## src/rtl/vga_render_pkg.sv

```systemverilog
`default_nettype none
// ============================================================================
// Module : vga_render_pkg
// Brief  : Shared mode codes, colours, field widths and pipeline record for
//          the VGA render pipeline.
// Rev    : 1.0  initial release
// ============================================================================
package vga_render_pkg;

  typedef enum logic [1:0] {
    MODE_INIT  = 2'b00,
    MODE_RUN   = 2'b01,
    MODE_PAUSE = 2'b10,
    MODE_OVER  = 2'b11
  } mode_t;

  localparam logic [11:0] BLACK  = 12'h000;
  localparam logic [11:0] GREEN  = 12'h0F0;
  localparam logic [11:0] WHITE  = 12'hFFF;
  localparam logic [11:0] YELLOW = 12'hFF0;
  localparam logic [11:0] RED    = 12'hF00;
  localparam logic [11:0] ORANGE = 12'hF70;
  localparam logic [11:0] BLUE   = 12'h00F;

  localparam int OBS_X_W = 20;
  localparam int OBS_Y_W = 18;

  // Everything stage 2 needs to pick a colour, captured with the pixel so a
  // snapshot change between stages cannot affect a pixel already in flight.
  typedef struct packed {
    logic  valid;
    logic  top;
    logic  player;
    logic  obs;
    mode_t mode;
    logic  blink;
  } stage1_t;

endpackage
`default_nettype wire

```

## src/rtl/vga_render_pipe_if.sv

```systemverilog
`default_nettype none
// ============================================================================
// Module : vga_render_pipe_if
// Brief  : Pixel/game-state inputs and RGB outputs of the render pipeline.
// Rev    : 1.0  initial release
// ============================================================================
interface vga_render_pipe_if #(
  parameter int N_OBS = 10
);
  logic [9:0]           pix_x;
  logic [8:0]           pix_y;
  logic                 pix_valid;
  logic                 frame_start;
  logic [1:0]           gamemode;
  logic [8:0]           player_y;
  logic [N_OBS*20-1:0]  obstacle_x;
  logic [N_OBS*18-1:0]  obstacle_y;
  logic [11:0]          rgb;
  logic                 rgb_valid;

  modport master (
    output pix_x, pix_y, pix_valid, frame_start, gamemode, player_y,
           obstacle_x, obstacle_y,
    input  rgb, rgb_valid
  );

  modport slave (
    input  pix_x, pix_y, pix_valid, frame_start, gamemode, player_y,
           obstacle_x, obstacle_y,
    output rgb, rgb_valid
  );
endinterface
`default_nettype wire

```

## src/rtl/vga_render_pipe_obs_hit_unit.sv

```systemverilog
`default_nettype none
// ============================================================================
// Module : obs_hit_unit
// Brief  : Combinational hit test of one pixel against one obstacle slot.
// Rev    : 1.0  initial release
// ============================================================================
module obs_hit_unit (
  input  logic [9:0] x,
  input  logic [8:0] y,
  input  logic [9:0] left,
  input  logic [9:0] right,
  input  logic [8:0] top,
  input  logic [8:0] bottom,
  output logic       hit
);
  logic empty;

  // Degenerate slot marks an unused entry; inverted ranges fail the compare.
  always_comb begin
    empty = (left == right) && (top == bottom);
    hit   = !empty && (x >= left) && (x < right) && (y >= top) && (y < bottom);
  end
endmodule
`default_nettype wire

```

## src/rtl/vga_render_pipe.sv

```systemverilog
`default_nettype none
// ============================================================================
// Module : vga_render_pipe
// Brief  : Two-stage pixel colour generator with per-frame game-state
//          snapshot and frame-counted blink for pause / game-over.
// Rev    : 1.0  initial release
// ============================================================================
module vga_render_pipe
  import vga_render_pkg::*;
#(
  parameter int N_OBS        = 10,
  parameter int PLAYER_X     = 160,
  parameter int PLAYER_SIZE  = 40,
  parameter int UPPER_BOUND  = 40,
  parameter int BLINK_FRAMES = 16
) (
  input  logic               clk,
  input  logic               rst_n,
  vga_render_pipe_if.slave   bus
);
  localparam logic [10:0] PX_LO = 11'(PLAYER_X);
  localparam logic [10:0] PX_HI = 11'(PLAYER_X + PLAYER_SIZE);

  mode_t                sh_mode;
  logic [8:0]           sh_py;
  logic [N_OBS*20-1:0]  sh_ox;
  logic [N_OBS*18-1:0]  sh_oy;
  logic [7:0]           frame_cnt;
  logic                 blink;

  logic [N_OBS-1:0]     obs_hits;
  logic                 player_hit;
  logic                 top_band;
  logic [9:0]           py_end;
  stage1_t              s1;
  logic [11:0]          colour;
  logic [11:0]          bg;

  // Snapshot game state and advance the blink counter once per frame.
  always_ff @(posedge clk) begin
    if (!rst_n) begin
      sh_mode   <= MODE_INIT;
      sh_py     <= '0;
      sh_ox     <= '0;
      sh_oy     <= '0;
      frame_cnt <= '0;
      blink     <= 1'b0;
    end else if (bus.frame_start) begin
      sh_mode <= mode_t'(bus.gamemode);
      sh_py   <= bus.player_y;
      sh_ox   <= bus.obstacle_x;
      sh_oy   <= bus.obstacle_y;
      if (bus.gamemode != sh_mode) begin
        frame_cnt <= '0;
        blink     <= 1'b0;
      end else if (frame_cnt == 8'(BLINK_FRAMES - 1)) begin
        frame_cnt <= '0;
        blink     <= ~blink;
      end else begin
        frame_cnt <= frame_cnt + 8'd1;
      end
    end
  end

  generate
    for (genvar i = 0; i < N_OBS; i++) begin : g_obs
      obs_hit_unit u_hit (
        .x      (bus.pix_x),
        .y      (bus.pix_y),
        .left   (sh_ox[i*OBS_X_W +: 10]),
        .right  (sh_ox[i*OBS_X_W + 10 +: 10]),
        .top    (sh_oy[i*OBS_Y_W +: 9]),
        .bottom (sh_oy[i*OBS_Y_W + 9 +: 9]),
        .hit    (obs_hits[i])
      );
    end
  endgenerate

  // Player square and top-band tests; py end is 10 bits so it never wraps.
  always_comb begin
    py_end     = {1'b0, sh_py} + 10'(PLAYER_SIZE);
    player_hit = ({1'b0, bus.pix_x} >= PX_LO) && ({1'b0, bus.pix_x} < PX_HI) &&
                 (bus.pix_y >= sh_py) && ({1'b0, bus.pix_y} < py_end);
    top_band   = ({1'b0, bus.pix_y} <= 10'(UPPER_BOUND));
  end

  // Stage 1: register hit results together with the frame's mode and blink.
  always_ff @(posedge clk) begin
    if (!rst_n) begin
      s1 <= '{valid: 1'b0, top: 1'b0, player: 1'b0, obs: 1'b0,
              mode: MODE_INIT, blink: 1'b0};
    end else begin
      s1.valid  <= bus.pix_valid;
      s1.top    <= top_band;
      s1.player <= player_hit;
      s1.obs    <= |obs_hits;
      s1.mode   <= sh_mode;
      s1.blink  <= blink;
    end
  end

  // Colour priority: invalid/top band black, init green, player, obstacle, bg.
  always_comb begin
    case (s1.mode)
      MODE_RUN:   bg = WHITE;
      MODE_PAUSE: bg = YELLOW;
      MODE_OVER:  bg = RED;
      default:    bg = GREEN;
    endcase
    colour = bg;
    if (!s1.valid || s1.top) begin
      colour = BLACK;
    end else if (s1.mode == MODE_INIT) begin
      colour = GREEN;
    end else if (s1.player) begin
      case (s1.mode)
        MODE_PAUSE: colour = s1.blink ? bg : BLUE;
        MODE_OVER:  colour = s1.blink ? WHITE : BLUE;
        default:    colour = BLUE;
      endcase
    end else if (s1.obs) begin
      colour = ORANGE;
    end
  end

  // Stage 2: register the final colour and its valid.
  always_ff @(posedge clk) begin
    if (!rst_n) begin
      bus.rgb       <= BLACK;
      bus.rgb_valid <= 1'b0;
    end else begin
      bus.rgb       <= colour;
      bus.rgb_valid <= s1.valid;
    end
  end

endmodule
`default_nettype wire

```

## src/flat_wrapper.sv

```systemverilog
// flat-port wrapper written by rule: the top's interface ports become plain ports
module vga_render_pipe_flat import vga_render_pkg::*;
#(
  parameter int N_OBS        = 10,
  parameter int PLAYER_X     = 160,
  parameter int PLAYER_SIZE  = 40,
  parameter int UPPER_BOUND  = 40,
  parameter int BLINK_FRAMES = 16
)
  (clk, rst_n, bus_pix_x, bus_pix_y, bus_pix_valid, bus_frame_start, bus_gamemode, bus_player_y, bus_obstacle_x, bus_obstacle_y, bus_rgb, bus_rgb_valid);
  vga_render_pipe_if #(.N_OBS(N_OBS)) bus_i ();
  input  logic clk;
  input  logic rst_n;
  input wire logic [$bits(bus_i.pix_x)-1:0] bus_pix_x;
  input wire logic [$bits(bus_i.pix_y)-1:0] bus_pix_y;
  input wire logic [$bits(bus_i.pix_valid)-1:0] bus_pix_valid;
  input wire logic [$bits(bus_i.frame_start)-1:0] bus_frame_start;
  input wire logic [$bits(bus_i.gamemode)-1:0] bus_gamemode;
  input wire logic [$bits(bus_i.player_y)-1:0] bus_player_y;
  input wire logic [$bits(bus_i.obstacle_x)-1:0] bus_obstacle_x;
  input wire logic [$bits(bus_i.obstacle_y)-1:0] bus_obstacle_y;
  output wire logic [$bits(bus_i.rgb)-1:0] bus_rgb;
  output wire logic [$bits(bus_i.rgb_valid)-1:0] bus_rgb_valid;
  assign bus_i.pix_x = bus_pix_x;
  assign bus_i.pix_y = bus_pix_y;
  assign bus_i.pix_valid = bus_pix_valid;
  assign bus_i.frame_start = bus_frame_start;
  assign bus_i.gamemode = bus_gamemode;
  assign bus_i.player_y = bus_player_y;
  assign bus_i.obstacle_x = bus_obstacle_x;
  assign bus_i.obstacle_y = bus_obstacle_y;
  assign bus_rgb = bus_i.rgb;
  assign bus_rgb_valid = bus_i.rgb_valid;
  vga_render_pipe #(.N_OBS(N_OBS), .PLAYER_X(PLAYER_X), .PLAYER_SIZE(PLAYER_SIZE), .UPPER_BOUND(UPPER_BOUND), .BLINK_FRAMES(BLINK_FRAMES)) u_core (.clk(clk), .rst_n(rst_n), .bus(bus_i));
endmodule
```

## config.mk

```make
export PLATFORM = ihp-sg13g2
export DESIGN_NAME = vga_render_pipe_flat
export DESIGN_NICKNAME = d
export VERILOG_FILES = /design/src/rtl/vga_render_pkg.sv /design/src/rtl/vga_render_pipe_if.sv /design/src/rtl/vga_render_pipe_obs_hit_unit.sv /design/src/rtl/vga_render_pipe.sv /design/src/flat_wrapper.sv
export SDC_FILE = /design/constraint.sdc
export NUM_CORES = 1
export LEC_CHECK = 0
export BUFFER_PORTS_ARGS = -buffer_cell sg13g2_buf_2
export CAP_MARGIN = 15
export CORE_ASPECT_RATIO = 1.2
export CORE_MARGIN = 20
export CORE_UTILIZATION = 63
export DETAILED_ROUTE_END_ITERATION = 16
export PLACE_DENSITY = 0.95
export SLEW_MARGIN = 20
export SYNTH_ARGS = -nofsm -noshare
export SYNTH_HDL_FRONTEND = slang
export SYNTH_SLANG_ARGS = --single-unit
```

## constraint.sdc

```tcl
create_clock -name clk -period 4 [get_ports clk]
set_input_delay 0.2 -clock clk [delete_from_list [all_inputs] [get_ports clk]]
set_output_delay 0.2 -clock clk [all_outputs]
set_load 0.05 [all_outputs]
```

Yosys cells after proc, flatten, opt, wreduce, memory -nomap -nowiden
Index checks and enable logic that the tools add are counted.
{"block": "classes", "add_sub_neg": 2, "mul": 0, "n_div": 0, "magnitude_cmp": 45, "n_eq_ne": 25, "shifts": 0, "n_mux": 11, "bitwise_logic": 2, "n_reduce_logical": 71}
{"operator": "$eq A10 B10 Y1", "n": 10}
{"operator": "$ge A10 B10 Y1", "n": 10}
{"operator": "$lt A10 B10 Y1", "n": 10}
{"operator": "$ge A9 B9 Y1", "n": 11}
{"operator": "$eq A9 B9 Y1", "n": 10}
{"operator": "$lt A9 B9 Y1", "n": 10}
{"operator": "$logic_and A1 B1 Y1", "n": 53}
{"operator": "$mux W12", "n": 4}
{"operator": "$pmux W12 S3", "n": 1}
{"operator": "$mux W8", "n": 3}
{"operator": "$pmux W12 S2", "n": 1}
{"operator": "$logic_not A1 Y1", "n": 11}
{"operator": "$add A9 B6 Y10 const B", "n": 1}
{"operator": "$ge A10 B8 Y1 const B", "n": 1}
{"operator": "$lt A10 B8 Y1 const B", "n": 1}
{"operator": "$lt A9 B10 Y1", "n": 1}
{"operator": "$reduce_or A10 Y1", "n": 1}
{"operator": "$le A9 B6 Y1 const B", "n": 1}
{"operator": "$add A8 B1 Y8 const B", "n": 1}
{"operator": "$eq A8 B4 Y1 const B", "n": 1}
{"operator": "$eq A2 B2 Y1 const B", "n": 2}
{"operator": "$reduce_or A3 Y1", "n": 1}
{"operator": "$eq A2 B1 Y1 const B", "n": 1}
{"operator": "$logic_not A2 Y1", "n": 1}
{"operator": "7 further kinds", "n": 9}
{"block": "word_totals", "reg_bits": 420, "latchBits": 0, "mem_bits_rw": 0, "rom_bits": 0, "inputBits": 414, "output_inout_bits": 13, "wordCells": 171, "memories": 0}

Longest topological paths before layout
Gate-level depths: netlist of run 1.
{"block": "logic_depth", "depth_word": 8, "mapped_depth": 13, "mapped_depth_nobuf": 10}

Cells and area by module
A second synthesis of run 1 with hierarchy kept.
{"block": "unflattened", "hier_cells": 3329, "area_unflattened_um2": 47363.8}
{"mod": "vga_render_pipe", "instances": 1, "cells_each": 1879, "area_each_um2": 32633.5, "seq_area_each_um2": 20183.4}
{"mod": "obs_hit_unit", "instances": 10, "cells_each": 145, "area_each_um2": 1473.0, "seq_area_each_um2": 0.0}

Worst setup path after synthesis of run 1
No wires, ideal clock.
{"block": "synth_timing", "path_kind": "in2reg", "from": "input port bus_pix_x[2]", "to": "register u_core.s1[3] (netlist name)", "setup_ns": 0.124, "t_arrival_ns": 1.313, "t_required_ns": 3.876, "slack_ns": 2.563, "path_stages": 11, "path_buffers": 1, "path_cell_list": "buf_16 > inv_16 > a221oi_1 > o21ai_1 > a221oi_1 > or3_2 > a21oi_2 > or3_1 > nor4_2 > nor4_1 > a21oi_2"}
{"block": "synth_between", "elab_chain_cells": 6, "word_cells_on_any_way": 61, "classes_between": "order compare (20); reduce/logical (41)"}
{"element": "start, declared", "line_no": "flat_wrapper.sv:14", "rtl": "input wire logic [$bits(bus_i.pix_x)-1:0] bus_pix_x;"}
{"element": "$ge A10 B10 Y1", "line_no": "vga_render_pipe_obs_hit_unit.sv:21", "rtl": "hit = !empty && (x >= left) && (x < right) && (y >= top) && (y < bottom);"}
{"element": "$logic_and A1 B1 Y1 (4 in a row)", "line_no": "vga_render_pipe_obs_hit_unit.sv:21"}
{"element": "$reduce_or A10 Y1 *", "line_no": "vga_render_pipe.sv:96", "rtl": "s1.obs <= |obs_hits;"}
{"element": "end signal, assigned", "line_no": "vga_render_pipe.sv:90", "rtl": "s1 <= '{valid: 1'b0, top: 1'b0, player: 1'b0, obs: 1'b0,"}
{"element": "end, declared", "line_no": "vga_render_pipe.sv:35", "rtl": "stage1_t s1;"}
Every way passes the cells marked *; elsewhere a longest branch is shown, timed or not.
A chain may end at the register's enable or synchronous reset.

Final worst setup path of run 1
{"block": "layout_timing", "from": "input port bus_pix_x[9]", "to": "register u_core.s1[3] (netlist name)"}
The elaborated chain is that of the path after synthesis.

==> results of run 1 <==
==> critical path, stage by stage <==
cell	delay, ps
buf_2	90
buf_1	170
buf_1	180
buf_1	190
buf_1	190
nor2b_1	160
or3_1	130
a21oi_1	40
nor2b_1	70
nand4_1	140
nor4_1	190
nand4_1	180
nand2b_1	70
nor4_1	70
a21oi_2	60
==> cell families (layout without fill, tap and decap cells) <==
group                  after synthesis  count (layout)  synth area share, %
AND/OR/NAND/NOR                   1547            1547                 27.5
buffers and inverters              512             909                 8.16
other                                1             412               0.0150
flip-flops                         412             412                 41.7
AO/OA/AOI/OAI                      780             780                 15.7
XOR/XNOR                           229             229                 6.87
==> metal layers <==
layer | GRT usage (%) | vias to the layer above | share of wire (%) | wire (um)
Metal1 | - | 13000 | - | -
Metal2 | 44.1 | 12400 | 50 | 64400
Metal3 | 20.5 | 1816 | 36 | 46200
Metal4 | 4.14 | 24 | 15 | 18800
Metal5 | 0 | - | 0.11 | 145
==> registers in the layout, summed over array words and instances, names as in the netlist, 2 cells and up <==
| name | cells |
|---|---|
| u_core.sh_ox | 200 |
| u_core.bus.rgb | 4 |
| u_core.frame_cnt | 8 |
| u_core.sh_py | 9 |
| u_core.sh_oy | 180 |
| u_core.s1 | 7 |
| u_core.sh_mode | 2 |
==> synthesized netlist by cell type, types with 9 or more instances <==
cell type	instances
o21ai_1	163
xor2_1	138
nor4_1	60
a21oi_1	480
buf_2	52
nor2b_1	113
nand3_1	59
nand4_1	49
inv_1	115
buf_4	25
dfrbpq_1	412
a22oi_1	50
and3_1	9
a221oi_1	73
nand2b_1	551
buf_1	307
nand2_1	480
nor2_1	128
and2_1	18
nor3_1	45
a21o_1	12
xnor2_1	91
nand3b_1	15
==> cell usage in the layout, fill, tap and decap left out, types with 91 or more instances in the layout <==
cell,synthesis,routed
nand2b_1,551,551
nand2_1,480,480
a21oi_1,480,480
buf_2,52,427
dfrbpq_1,412,412
tiehi,1,412
buf_1,307,295
o21ai_1,163,163
xor2_1,138,138
nor2_1,128,128
inv_1,115,115
nor2b_1,113,113
xnor2_1,91,91
==> layout make-up <==
cell class	count	area [um^2]	share of cell area [%]
Inverter	121	697	1.22
Clock buffer	65	2950	5.17
Tie cell	412	2990	5.24
Clock inverter	1	10.9	0.0191
Timing Repair Buffer	722	6010	10.5
Sequential cell	412	20200	35.4
Multi-Input combinational cell	2556	24200	42.5
==> per-stage QoR <==
stage	hold slack, ps	total power [uW]	setup slack, ps
after floorplan	259	6750	2560
after global placement	278	7120	1840
after detailed placement	281	7160	1800
after CTS	8.97	10700	2120
after global routing	7.14	11000	1880
final	58.7	10800	2040
==> how the worst max path moves through the flow <==
stage	to	slack, ps	cells past startpoint
floorplan	u_core.s1[3]$_SDFF_PN0_	2560	11
global placement	u_core.s1[3]$_SDFF_PN0_	1840	16
detailed placement	u_core.s1[3]$_SDFF_PN0_	1800	15
CTS	u_core.s1[3]$_SDFF_PN0_	2120	15
global route	u_core.s1[3]$_SDFF_PN0_	1880	16
finish	u_core.s1[3]$_SDFF_PN0_	2040	15
==> power by group through the flow <==
stage | registers (uW) | logic, uW | clock network, uW
after global placement | 6050 | 1070 | 0
after CTS | 6020 | 1120 | 3610
final | 6020 | 1150 | 3620
after detailed placement | 6060 | 1100 | 0
after floorplan | 5930 | 820 | 0
after global routing | 6040 | 1260 | 3760
==> out/qor.txt, run 1 <==
Routed WL - 130 mm
DRT iter0 DRCs - 2829
fin. max-slew vios - 0
Peak Freq - 511 MHz
Worst-Margin Slew - 455 ps
vias in the first global route - 25600
count of cell types in the netlist - 36
CTS buffer count - 61
post-route ant nets - 0
worst skew pair latency - 300 ps
Pleak - 1.52 uW
fin cells - 4289
Initial Util - 64.1%
ys flop type - dfrbpq_1
share of power burned in registers - 55.8%
top cell type's share of synthesized area - 41.7%
Setup TNS - 0 ps
Nets - 4700
peak supply drop - 6.75 mV
P&R area growth vs syn - 18.0%
Hold Startpoint - bus_pix_valid
r2r startpoint - u_core.sh_oy[58]$_SDFFE_PN0P_
Setup crit start kind - primary input
pin count of the biggest net entering global routing - 9
synth warn - 1
internal power - 8700 uW
CP endpoint kind - register
Setup Viol. Count Final - 0
cell count after placement - 4223
TritonCTS clock tree - built
FF-to-FF path depth - 10
Synth Register Bits - 412
RR Endpoint - u_core.s1[3]$_SDFF_PN0_
Switch Pwr - 2100 uW
Critical Path AT - 2120 ps
setup bufs post-CTS - 0
core area - 75400 um^2
share of layout cells above drive strength 1 - 11.8%
drt pass-1 iters - 5
final hold violation count - 0
cell area after layout - 57100 um^2
CP required - 4170 ps
wire length of the first global-routing pass - 190 mm
# diodes - 0
H-tree depth - 3
Top Ports - 427
register area share after synthesis - 41.7%
# Taps - 0
clock buffer depth - 3
power share of the clock group - 33.6%
Final Skew - 11.0 ps
post-DR wirelength/cell - 30.2 um
clk sink count - 412
IO buf count - 426
HPWL Detailed - 104 mm
switching share of power - 19.4%
Max-Cap Viols - 0
Hold EP - u_core.s1[6]$_SDFF_PN0_
status - finished, final reports clean
PD cells - 189 nW/um^2
GP Congestion - 0.589
clock root buffer - buf_16
pins over their fanout limit - 0
vias per cell - 6.35
Gate Count Post-Synth - 3481
Placement Cell Area - 54100 um^2
Remaining Overflow, GRT - 0
fillcell total - 3178
DRC Markers - 0
total number of vias - 27200
Cell Area, Synth - 48400 um^2
RSZ-0062 raised after global routing - false
Logic pwr share - 10.7%
Final Util - 75.7%
period utilization - 48.9%
Die Area - 101000 um^2
Slew HR - 81.9%
Synth area leaders - dfrbpq_1, nand2b_1, a21oi_1
CTS clk-pin slew, worst paths - 30 ps
critical path class - in -> reg
worst min path class - in -> reg
Die Wd - 293 um
Synth area leader - dfrbpq_1
GR Util All Layers - 16.5%
min cycle time layout - 1960 ps
hold_buf cts - 0
Hold Path Depth - 2
CTS resizes - 0
critical path peak fanout - 8
synthesized area per cell - 13.9 um^2
Site Rows - 79
antenna violations before repair - 0
crit path launch - bus_pix_x[9]
die height - 344 um
R2R Setup Slk - 2180 ps
No activity file was read; power rests on OpenSTA's default activity.
==> inputs of run 2 (changes only) <==
--- a/config.mk
+++ b/config.mk
@@ -5,13 +5,14 @@
 export SDC_FILE = /design/constraint.sdc
 export NUM_CORES = 1
 export LEC_CHECK = 0
+export ABC_AREA = 1
 export BUFFER_PORTS_ARGS = -buffer_cell sg13g2_buf_2
 export CAP_MARGIN = 15
 export CORE_ASPECT_RATIO = 1.2
 export CORE_MARGIN = 20
-export CORE_UTILIZATION = 63
+export CORE_UTILIZATION = 53
 export DETAILED_ROUTE_END_ITERATION = 16
-export PLACE_DENSITY = 0.95
+export PLACE_DENSITY = 0.88
 export SLEW_MARGIN = 20
 export SYNTH_ARGS = -nofsm -noshare
 export SYNTH_HDL_FRONTEND = slang
==> constraint.sdc (replaced) <==
create_clock -name clk -period 1.6 [get_ports clk]
set_input_delay 0.08 -clock clk [delete_from_list [all_inputs] [get_ports clk]]
set_output_delay 0.08 -clock clk [all_outputs]
set_load 0.05 [all_outputs]
==> run 2 against run 1 <==
  * Cell area rose by 8.2%
  * Clock-buffer cell count did not move
  * First-iteration DRC count fell by 22%
  * Worst hold slack got worse by 21 ps
  * Register-to-register slack got worse by 2100 ps
  * Synthesized cell count fell by 3.2%
  * Cell count rose by 8.4%
  * Global-route usage fell by 1.1 points
  * Critical path depth fell by 2
==> out/qor.txt, run 2 <==
status - finished, final reports clean (unchanged)
Cell Area, Synth - 47900 um^2 (was 48400 um^2)
cell area after layout - 61800 um^2 (was 57100 um^2)
clock root buffer - buf_16 (unchanged)
FF-to-FF path depth - 13 (was 10)
max reg flops - 200 (unchanged)
most frequent cells in the layout - buf_2, a21oi_1, o21ai_1 (was nand2b_1, nand2_1, a21oi_1)
vias in the first global route - 27300 (was 25600)
Remaining Overflow, GRT - 0 (unchanged)
worst hold margin - 37.4 ps (was 58.7 ps)
antenna violations before repair - 1 (was 0)
most flop-heavy register - u_core.sh_ox (unchanged)
worst skew pair latency - 290 ps (was 300 ps)
CP peak stage delay - 330 ps (was 190 ps)
Worst-Margin Slew - 341 ps (was 455 ps)
PD cells - 458 nW/um^2 (was 189 nW/um^2)
# Taps - 0 (unchanged)
CP top delay family - simple AND/OR/NAND/NOR gates (unchanged)
post-route ant nets - 0 (unchanged)
die height - 369 um (was 344 um)
pins over their fanout limit - 0 (unchanged)
CP max-delay cell - nand3_1 (was buf_1)
post-DR wirelength/cell - 30.3 um (was 30.2 um)
CTS buffer count - 61 (unchanged)
Max-Cap Viols - 0 (unchanged)
ys flop type - dfrbpq_1 (unchanged)
pin count of the biggest net entering global routing - 9 (unchanged)
cell count after placement - 4282 (was 4223)
Hold Path Depth - 3 (was 2)
RR Endpoint - u_core.s1[3]$_SDFF_PN0_ (unchanged)
Final Util - 69.3% (was 75.7%)
Routed WL - 141 mm (was 130 mm)
Metal3 wire length - 65.0 mm (was 46.2 mm)
DRT iter0 DRCs - 2219 (was 2829)
Placement Cell Area - 53900 um^2 (was 54100 um^2)
core area - 89100 um^2 (was 75400 um^2)
Synth area leader - dfrbpq_1 (unchanged)
GP Congestion - 0.601 (was 0.589)
Gate Count Post-Synth - 3368 (was 3481)
vias per cell - 6.06 (was 6.35)
Initial Util - 53.7% (was 64.1%)
Setup Viol. Count Final - 0 (unchanged)
fin cells - 4649 (was 4289)
H-tree depth - 3 (unchanged)
total number of vias - 28200 (was 27200)
Slew HR - 86.4% (was 81.9%)
Peak Freq - 651 MHz
drt pass-1 iters - 5 (unchanged)
Die Area - 116000 um^2 (was 101000 um^2)
peak supply drop - 9.81 mV (was 6.75 mV)
CP Buf/Inv Count - 0 (was 5)
Pleak - 2.22 uW (was 1.52 uW)
IO buf count - 426 (unchanged)
critical path class - reg -> reg (was in -> reg)
GR Util All Layers - 15.3% (was 16.5%)
Critical Path AT - 1710 ps (was 2120 ps)
Synth area leaders - dfrbpq_1, a21oi_1, o21ai_1 (was dfrbpq_1, nand2b_1, a21oi_1)
register area share after synthesis - 42.2% (was 41.7%)
count of cell types in the netlist - 35 (was 36)
Final Skew - 4.37 ps (was 11.0 ps)
HPWL Detailed - 104 mm (about the same)
Die Wd - 314 um (was 293 um)
# diodes - 0 (unchanged)
leading cell type in the layout, fill and taps excluded - buf_2 (was nand2b_1)
R2R Setup Slk - 60 ps (was 2180 ps)
DRC Markers - 0 (unchanged)
CP required - 1770 ps (was 4170 ps)
critical path peak fanout - 3 (was 8)
Top Ports - 427 (unchanged)
count leader, synth - a21oi_1 (was nand2b_1)
top cell type's share of synthesized area - 42.2% (was 41.7%)
WL Metal2 - 64.3 mm (was 64.4 mm)
Hold Startpoint - bus_obstacle_y[30] (was bus_pix_valid)
Nets - 5060 (was 4700)
r2r startpoint - u_core.sh_oy[60]$_SDFFE_PN0P_ (was u_core.sh_oy[58]$_SDFFE_PN0P_)
top post-synthesis cells by count - a21oi_1, o21ai_1, inv_1 (was nand2b_1, a21oi_1, nand2_1)
min cycle time layout - 1540 ps
final hold violation count - 0 (unchanged)
Synth Register Bits - 412 (unchanged)
share of layout cells above drive strength 1 - 19.0% (was 11.8%)
Setup crit start kind - register (was primary input)
crit-path cells - xnor2_1 -> nand3_1 -> nor3_2 -> nand2_2 -> nor2_2 -> nor3_2 -> nand2_2 -> nor2_2 -> nor2b_2 -> nor2b_2 -> nand2_2 -> nor2_2 -> nor2b_2 (was buf_2 -> buf_1 -> buf_1 -> buf_1 -> buf_1 -> nor2b_1 -> or3_1 -> a21oi_1 -> nor2b_1 -> nand4_1 -> nor4_1 -> nand4_1 -> nand2b_1 -> nor4_1 -> a21oi_2)
largest registers - u_core.sh_ox x200, u_core.sh_oy x180, u_core.sh_py x9 (unchanged)
clk sink count - 412 (unchanged)
CTS clk-pin slew, worst paths - 30 ps (about the same)
Site Rows - 86 (was 79)
TritonCTS clock tree - built (unchanged)
clock buffer depth - 3 (unchanged)
fin. max-slew vios - 0 (unchanged)
worst min path class - in -> reg (unchanged)
RSZ-0062 raised after global routing - true (was false)
period utilization - 96.0%
Routed Metal4 length - 11.4 mm (was 18.8 mm)
synth warn - 1 (unchanged)
wire length of the first global-routing pass - 205 mm (was 190 mm)
synthesized area per cell - 14.2 um^2 (was 13.9 um^2)
CP endpoint kind - register (unchanged)
P&R area growth vs syn - 29.1% (was 18.0%)
Hold EP - u_core.sh_oy[30]$_SDFFE_PN0P_ (was u_core.s1[6]$_SDFF_PN0_)
==> run 2: where the power goes <==
group | internal, uW | total (uW) | switching, uW
Clock | 5910 | 9140 | 3230
Combinational | 1710 | 4060 | 2350
Sequential | 14700 | 15100 | 420
Total | 22300 | 28300 | 6000
==> run 2: worst reg2reg max path, stage delays in order (launching register included) <==
cell      delay, ps
dfrbpq_2        190
xnor2_1         190
nand3_1         330
nor3_2          130
nand2_2         110
nor2_2           80
nor3_2           40
nand2_2          40
nor2_2           40
nor2b_2          80
nor2b_2          50
nand2_2          50
nor2_2           60
nor2b_2          30
==> run 2: kinds of logic (layout without fill, tap and decap cells) <==
family / Yosys count / in the layout / synth area share, %
AOI/OAI and AO/OA: 1109 / 1109 / 22.0
other: 1 / 412 / 0.0152
DFF: 412 / 412 / 42.2
and+or+nand+nor: 945 / 945 / 17.0
buffers and inverters: 722 / 1592 / 13.4
xor gates and xnor gates: 179 / 179 / 5.43
==> run 2: how the worst max path moves through the flow <==
stage                     cells past startpoint                           start                       to  slack, ps
after floorplan                              16  u_core.sh_oy[169]$_SDFFE_PN0P_  u_core.s1[3]$_SDFF_PN0_        500
after global placement                       13   u_core.sh_oy[60]$_SDFFE_PN0P_  u_core.s1[3]$_SDFF_PN0_        -90
after detailed placement                     13   u_core.sh_oy[69]$_SDFFE_PN0P_  u_core.s1[3]$_SDFF_PN0_        -70
after CTS                                    13   u_core.sh_oy[60]$_SDFFE_PN0P_  u_core.s1[3]$_SDFF_PN0_          5
after global routing                         13   u_core.sh_oy[60]$_SDFFE_PN0P_  u_core.s1[3]$_SDFF_PN0_        -50
final                                        13   u_core.sh_oy[60]$_SDFFE_PN0P_  u_core.s1[3]$_SDFF_PN0_         60
==> run 2: final cells by class <==
| cell class | count | area [um^2] |
|---|---|---|
| clock inverter | 1 | 10.9 |
| multi-input combinational | 2233 | 21300 |
| fill | 3965 | 27300 |
| clock buffer | 65 | 2950 |
| tie | 412 | 2990 |
| inverter | 442 | 2600 |
| timing repair buffer | 1084 | 11800 |
| sequential | 412 | 20200 |
==> run 2: stage by stage <==
stage	setup WS [ps]	setup TNS, ps	total power, uW
2_1_floorplan	495	0	17400
3_3_place_gp	-87.3	-87.3	18400
3_5_place_dp	-70.3	-70.3	18500
4_1_cts	4.59	0	28000
5_1_grt	-49.1	-49.1	29000
6_report	63.8	0	28300
==> run 2: metal layers <==
metal / GRT usage, % / part of all wire [%] / up-vias
Metal1: - / - / 13600
Metal2: 36.0 / 46 / 12900
Metal3: 25.4 / 46 / 1654
Metal4: 0.995 / 8.1 / 28
Metal5: 0.0237 / 0.18 / -
==> run 2: timing repair <==
item,in CTS,in global routing
hold buffers,300,0
gates resized for setup,4,4
endpoints found under the hold margin,299,0
gates cloned,0,0
pin swaps,4,8
setup buffers,0,1
setup endpoints to repair,1,1
==> inputs of run 3 (changes only) <==
--- a/config.mk
+++ b/config.mk
@@ -7,7 +7,7 @@
 export LEC_CHECK = 0
 export ABC_AREA = 1
 export BUFFER_PORTS_ARGS = -buffer_cell sg13g2_buf_2
-export CAP_MARGIN = 15
+export CAP_MARGIN = 20
 export CORE_ASPECT_RATIO = 1.2
 export CORE_MARGIN = 20
 export CORE_UTILIZATION = 53
@@ -16,4 +16,5 @@
 export SLEW_MARGIN = 20
 export SYNTH_ARGS = -nofsm -noshare
 export SYNTH_HDL_FRONTEND = slang
+export SYNTH_HIERARCHICAL = 1
 export SYNTH_SLANG_ARGS = --single-unit
==> run 3 against run 2 <==
  * Area after synthesis fell by 1.4%
  * Sequential cell count did not move
  * Cell area rose by 5.6%
  * Clock-buffer cell count did not move
  * Total power rose by 1.1%
  * Non-clock buffer count rose by 79
  * Wire length rose by 8.8%
  * Critical endpoint is now u_core/s1[3]$_SDFF_PN0_
  * Largest cell class unchanged
  * Largest power group unchanged
==> out/qor.txt, run 3 <==
status - finished, final reports clean (unchanged)
register area share after synthesis - 42.8% (was 42.2%)
period utilization - 95.4% (was 96.0%)
PnR worst setup slack - 72.9 ps (was 63.8 ps)
# Taps - 0 (unchanged)
Worst-Margin Slew - 298 ps (was 341 ps)
Critical Path AT - 1690 ps (was 1710 ps)
internal power - 22500 uW (was 22300 uW)
TritonCTS clock tree - built (unchanged)
GP Congestion - 0.582 (was 0.601)
switching share of power - 21.4% (was 21.2%)
Placement Cell Area - 55900 um^2 (was 53900 um^2)
vias per cell - 6.03 (was 6.06)
CP required - 1770 ps (about the same)
Routed Metal4 length - 18.4 mm (was 11.4 mm)
power share of the clock group - 32.5% (was 32.3%)
Setup Viol. Count Final - 0 (unchanged)
clk sink count - 412 (unchanged)
Top Ports - 427 (unchanged)
most frequent cells in the layout - inv_1, buf_2, a21oi_1 (was buf_2, a21oi_1, o21ai_1)
most flop-heavy register - u_core/sh_ox (was u_core.sh_ox)
Setup crit start kind - register (unchanged)
CTS clk-pin slew, worst paths - 30 ps (about the same)
GR Util All Layers - 17.0% (was 15.3%)
Max-Cap Viols - 0 (unchanged)
fillcell total - 3546 (was 3965)
max reg flops - 200 (unchanged)
share of power burned in registers - 53.3% (was 53.4%)
vias in the first global route - 28700 (was 27300)
peak supply drop - 15.4 mV (was 9.81 mV)
core area - 87400 um^2 (was 89100 um^2)
share of layout cells above drive strength 1 - 13.8% (was 19.0%)
IO buf count - 426 (unchanged)
Setup TNS - 0 ps (unchanged)
top cell type's share of synthesized area - 42.8% (was 42.2%)
H-tree depth - 3 (unchanged)
HPWL Detailed - 99.9 mm (was 104 mm)
fin. max-slew vios - 0 (unchanged)
drt pass-1 iters - 5 (unchanged)
Hold Path Depth - 3 (unchanged)
leading cell type in the layout, fill and taps excluded - inv_1 (was buf_2)
CP endpoint kind - register (unchanged)
Metal3 wire length - 62.8 mm (was 65.0 mm)
count of cell types in the netlist - 31 (was 35)
total number of vias - 31000 (was 28200)
synthesized area per cell - 12.9 um^2 (was 14.2 um^2)
Remaining Overflow, GRT - 0 (unchanged)
ys flop type - dfrbpq_1 (unchanged)
Site Rows - 85 (was 86)
pin count of the biggest net entering global routing - 9 (unchanged)
pins over their fanout limit - 0 (unchanged)
critical path class - reg -> reg (unchanged)
Switch Pwr - 6120 uW (was 6000 uW)
die height - 367 um (was 369 um)
DRC Markers - 0 (unchanged)
DRT iter0 DRCs - 2853 (was 2219)
Final Skew - 6.54 ps (was 4.37 ps)
wire length of the first global-routing pass - 222 mm (was 205 mm)
PD cells - 439 nW/um^2 (was 458 nW/um^2)
Nets - 5553 (was 5060)
min cycle time layout - 1530 ps (was 1540 ps)
cell area after layout - 65200 um^2 (was 61800 um^2)
DR top layer - Metal5 (unchanged)
Logic pwr share - 14.2% (was 14.3%)
Synth area leader - dfrbpq_1 (unchanged)
largest registers - u_core/sh_ox x200, u_core/sh_oy x180, u_core/sh_py x9 (was u_core.sh_ox x200, u_core.sh_oy x180, u_core.sh_py x9)
Slew HR - 88.1% (was 86.4%)
Pleak - 1.96 uW (was 2.22 uW)
critical path peak fanout - 3 (unchanged)
antenna violations before repair - 0 (was 1)
top post-synthesis cells by count - inv_1, a21oi_1, nand2_1 (was a21oi_1, o21ai_1, inv_1)
WL Metal2 - 72.0 mm (was 64.3 mm)
Die Wd - 312 um (was 314 um)
RSZ-0062 raised after global routing - false (was true)
post-route ant nets - 0 (unchanged)
PnR Total Power - 28600 uW (was 28300 uW)
synth warn - 14 (was 1)
post-DR wirelength/cell - 29.8 um (was 30.3 um)
Synth Register Bits - 412 (unchanged)
Initial Util - 53.9% (was 53.7%)
FF-to-FF path depth - 13 (unchanged)
Post-Place Worst Slack - 49.4 ps (was -70.3 ps)
setup bufs post-CTS - 0 (unchanged)
Synth area leaders - dfrbpq_1, inv_1, a21oi_1 (was dfrbpq_1, a21oi_1, o21ai_1)
Gate Count Post-Synth - 3644 (was 3368)
final hold violation count - 0 (unchanged)
Die Area - 115000 um^2 (was 116000 um^2)
clock root buffer - buf_16 (unchanged)
P&R area growth vs syn - 38.2% (was 29.1%)
Routed WL - 153 mm (was 141 mm)
worst skew pair latency - 290 ps (about the same)
Peak Freq - 655 MHz (was 651 MHz)
clock buffer depth - 3 (unchanged)
Cell Area, Synth - 47200 um^2 (was 47900 um^2)
CTS buffer count - 61 (unchanged)
count leader, synth - inv_1 (was a21oi_1)
worst min path class - in -> reg (unchanged)
==> run 3: cell types whose count changed in the layout (fill, tap and decap cells not counted), sizes merged, moves of 12 or more <==
cell	change
inv	+388
dlygate4sd3	+89
nand2	-85
nor2	+45
a22oi	-40
nand2b	+39
nor2b	+36
xnor2	+36
nand3	+26
nand4	-19
a21oi	-12
==> run 3: cell families after synthesis <==
group / Yosys count / share of synthesized area (%)
flip-flops: 412 / 42.8
AND/OR/NAND/NOR: 988 / 17.0
XOR/XNOR: 204 / 6.28
buffers and inverters: 972 / 12.7
AO/OA/AOI/OAI: 1067 / 21.3
other: 1 / 0.0154
==> run 3: final cells by class <==
| type | instances | area [um^2] | share of cell area [%] |
|---|---|---|---|
| Antenna cell | 1 | 5.44 | 0.00835 |
| Clock buffer | 65 | 2950 | 4.52 |
| Clock inverter | 1 | 10.9 | 0.0167 |
| Inverter | 830 | 4740 | 7.26 |
| Multi-Input combinational cell | 2259 | 21000 | 32.2 |
| Sequential cell | 412 | 20200 | 31.0 |
| Tie cell | 412 | 2990 | 4.59 |
| Timing Repair Buffer | 1163 | 13300 | 20.4 |
==> run 3: power by group through the flow <==
stage	logic, uW	registers (uW)	clock network (uW)
4_1_cts	3790	15200	9080
5_1_grt	4390	15300	9590
3_5_place_dp	3150	15300	0
6_report	4050	15300	9300
2_1_floorplan	1980	15100	0
3_3_place_gp	3060	15300	0
==> run 3: through the flow <==
stage	utilization, %	hold slack, ps	instances
final	74.6	55.5	5143
after global routing	74.5	27.7	5142
after CTS	74.5	1.98	5142
after detailed placement	63.9	233	4687
after global placement	63.9	230	4687
after floorplan	-	163	4055
==> run 3: layer usage <==
| layer | track usage [%] | vias up |
|---|---|---|
| Metal1 | - | 14500 |
| Metal3 | 24.3 | 2239 |
| Metal2 | 43.5 | 14300 |
| Metal4 | 2.42 | 26 |
| Metal5 | 0 | - |
==> run 3: what timing repair did <==
| item | CTS | global route |
|---|---|---|
| hold buffers | 389 | 0 |
| hold endpoints to repair | 389 | 0 |
| setup endpoints to repair | 0 | 1 |
| gates resized for setup | 0 | 1 |
==> run 3: critical path: stages (launching register included) <==
cell and delay [ps]:
dfrbpq_1 250, xnor2_1 170, nand3_1 120, nor2_1 80, nand2_1 80, nor2_1 100, nor2b_1 50, nand2_1 50
nor2_2 30, nand2_2 40, nor2b_2 60, or4_1 190, nor3_1 90, a21oi_1 90
==> run 3: final timing paths <==
check / from / end / slack (ps)
setup / recovery: u_core/sh_ox[138]$_SDFFE_PN0P_ / u_core/s1[3]$_SDFF_PN0_ / 70
hold / removal: bus_obstacle_x[72] / u_core/sh_ox[72]$_SDFFE_PN0P_ / 60
setup reg to reg: u_core/sh_ox[138]$_SDFFE_PN0P_ / u_core/s1[3]$_SDFF_PN0_ / 70
hold reg to reg: u_core/blink$_SDFFE_PN0P_ / u_core/s1[0]$_SDFF_PN0_ / 290
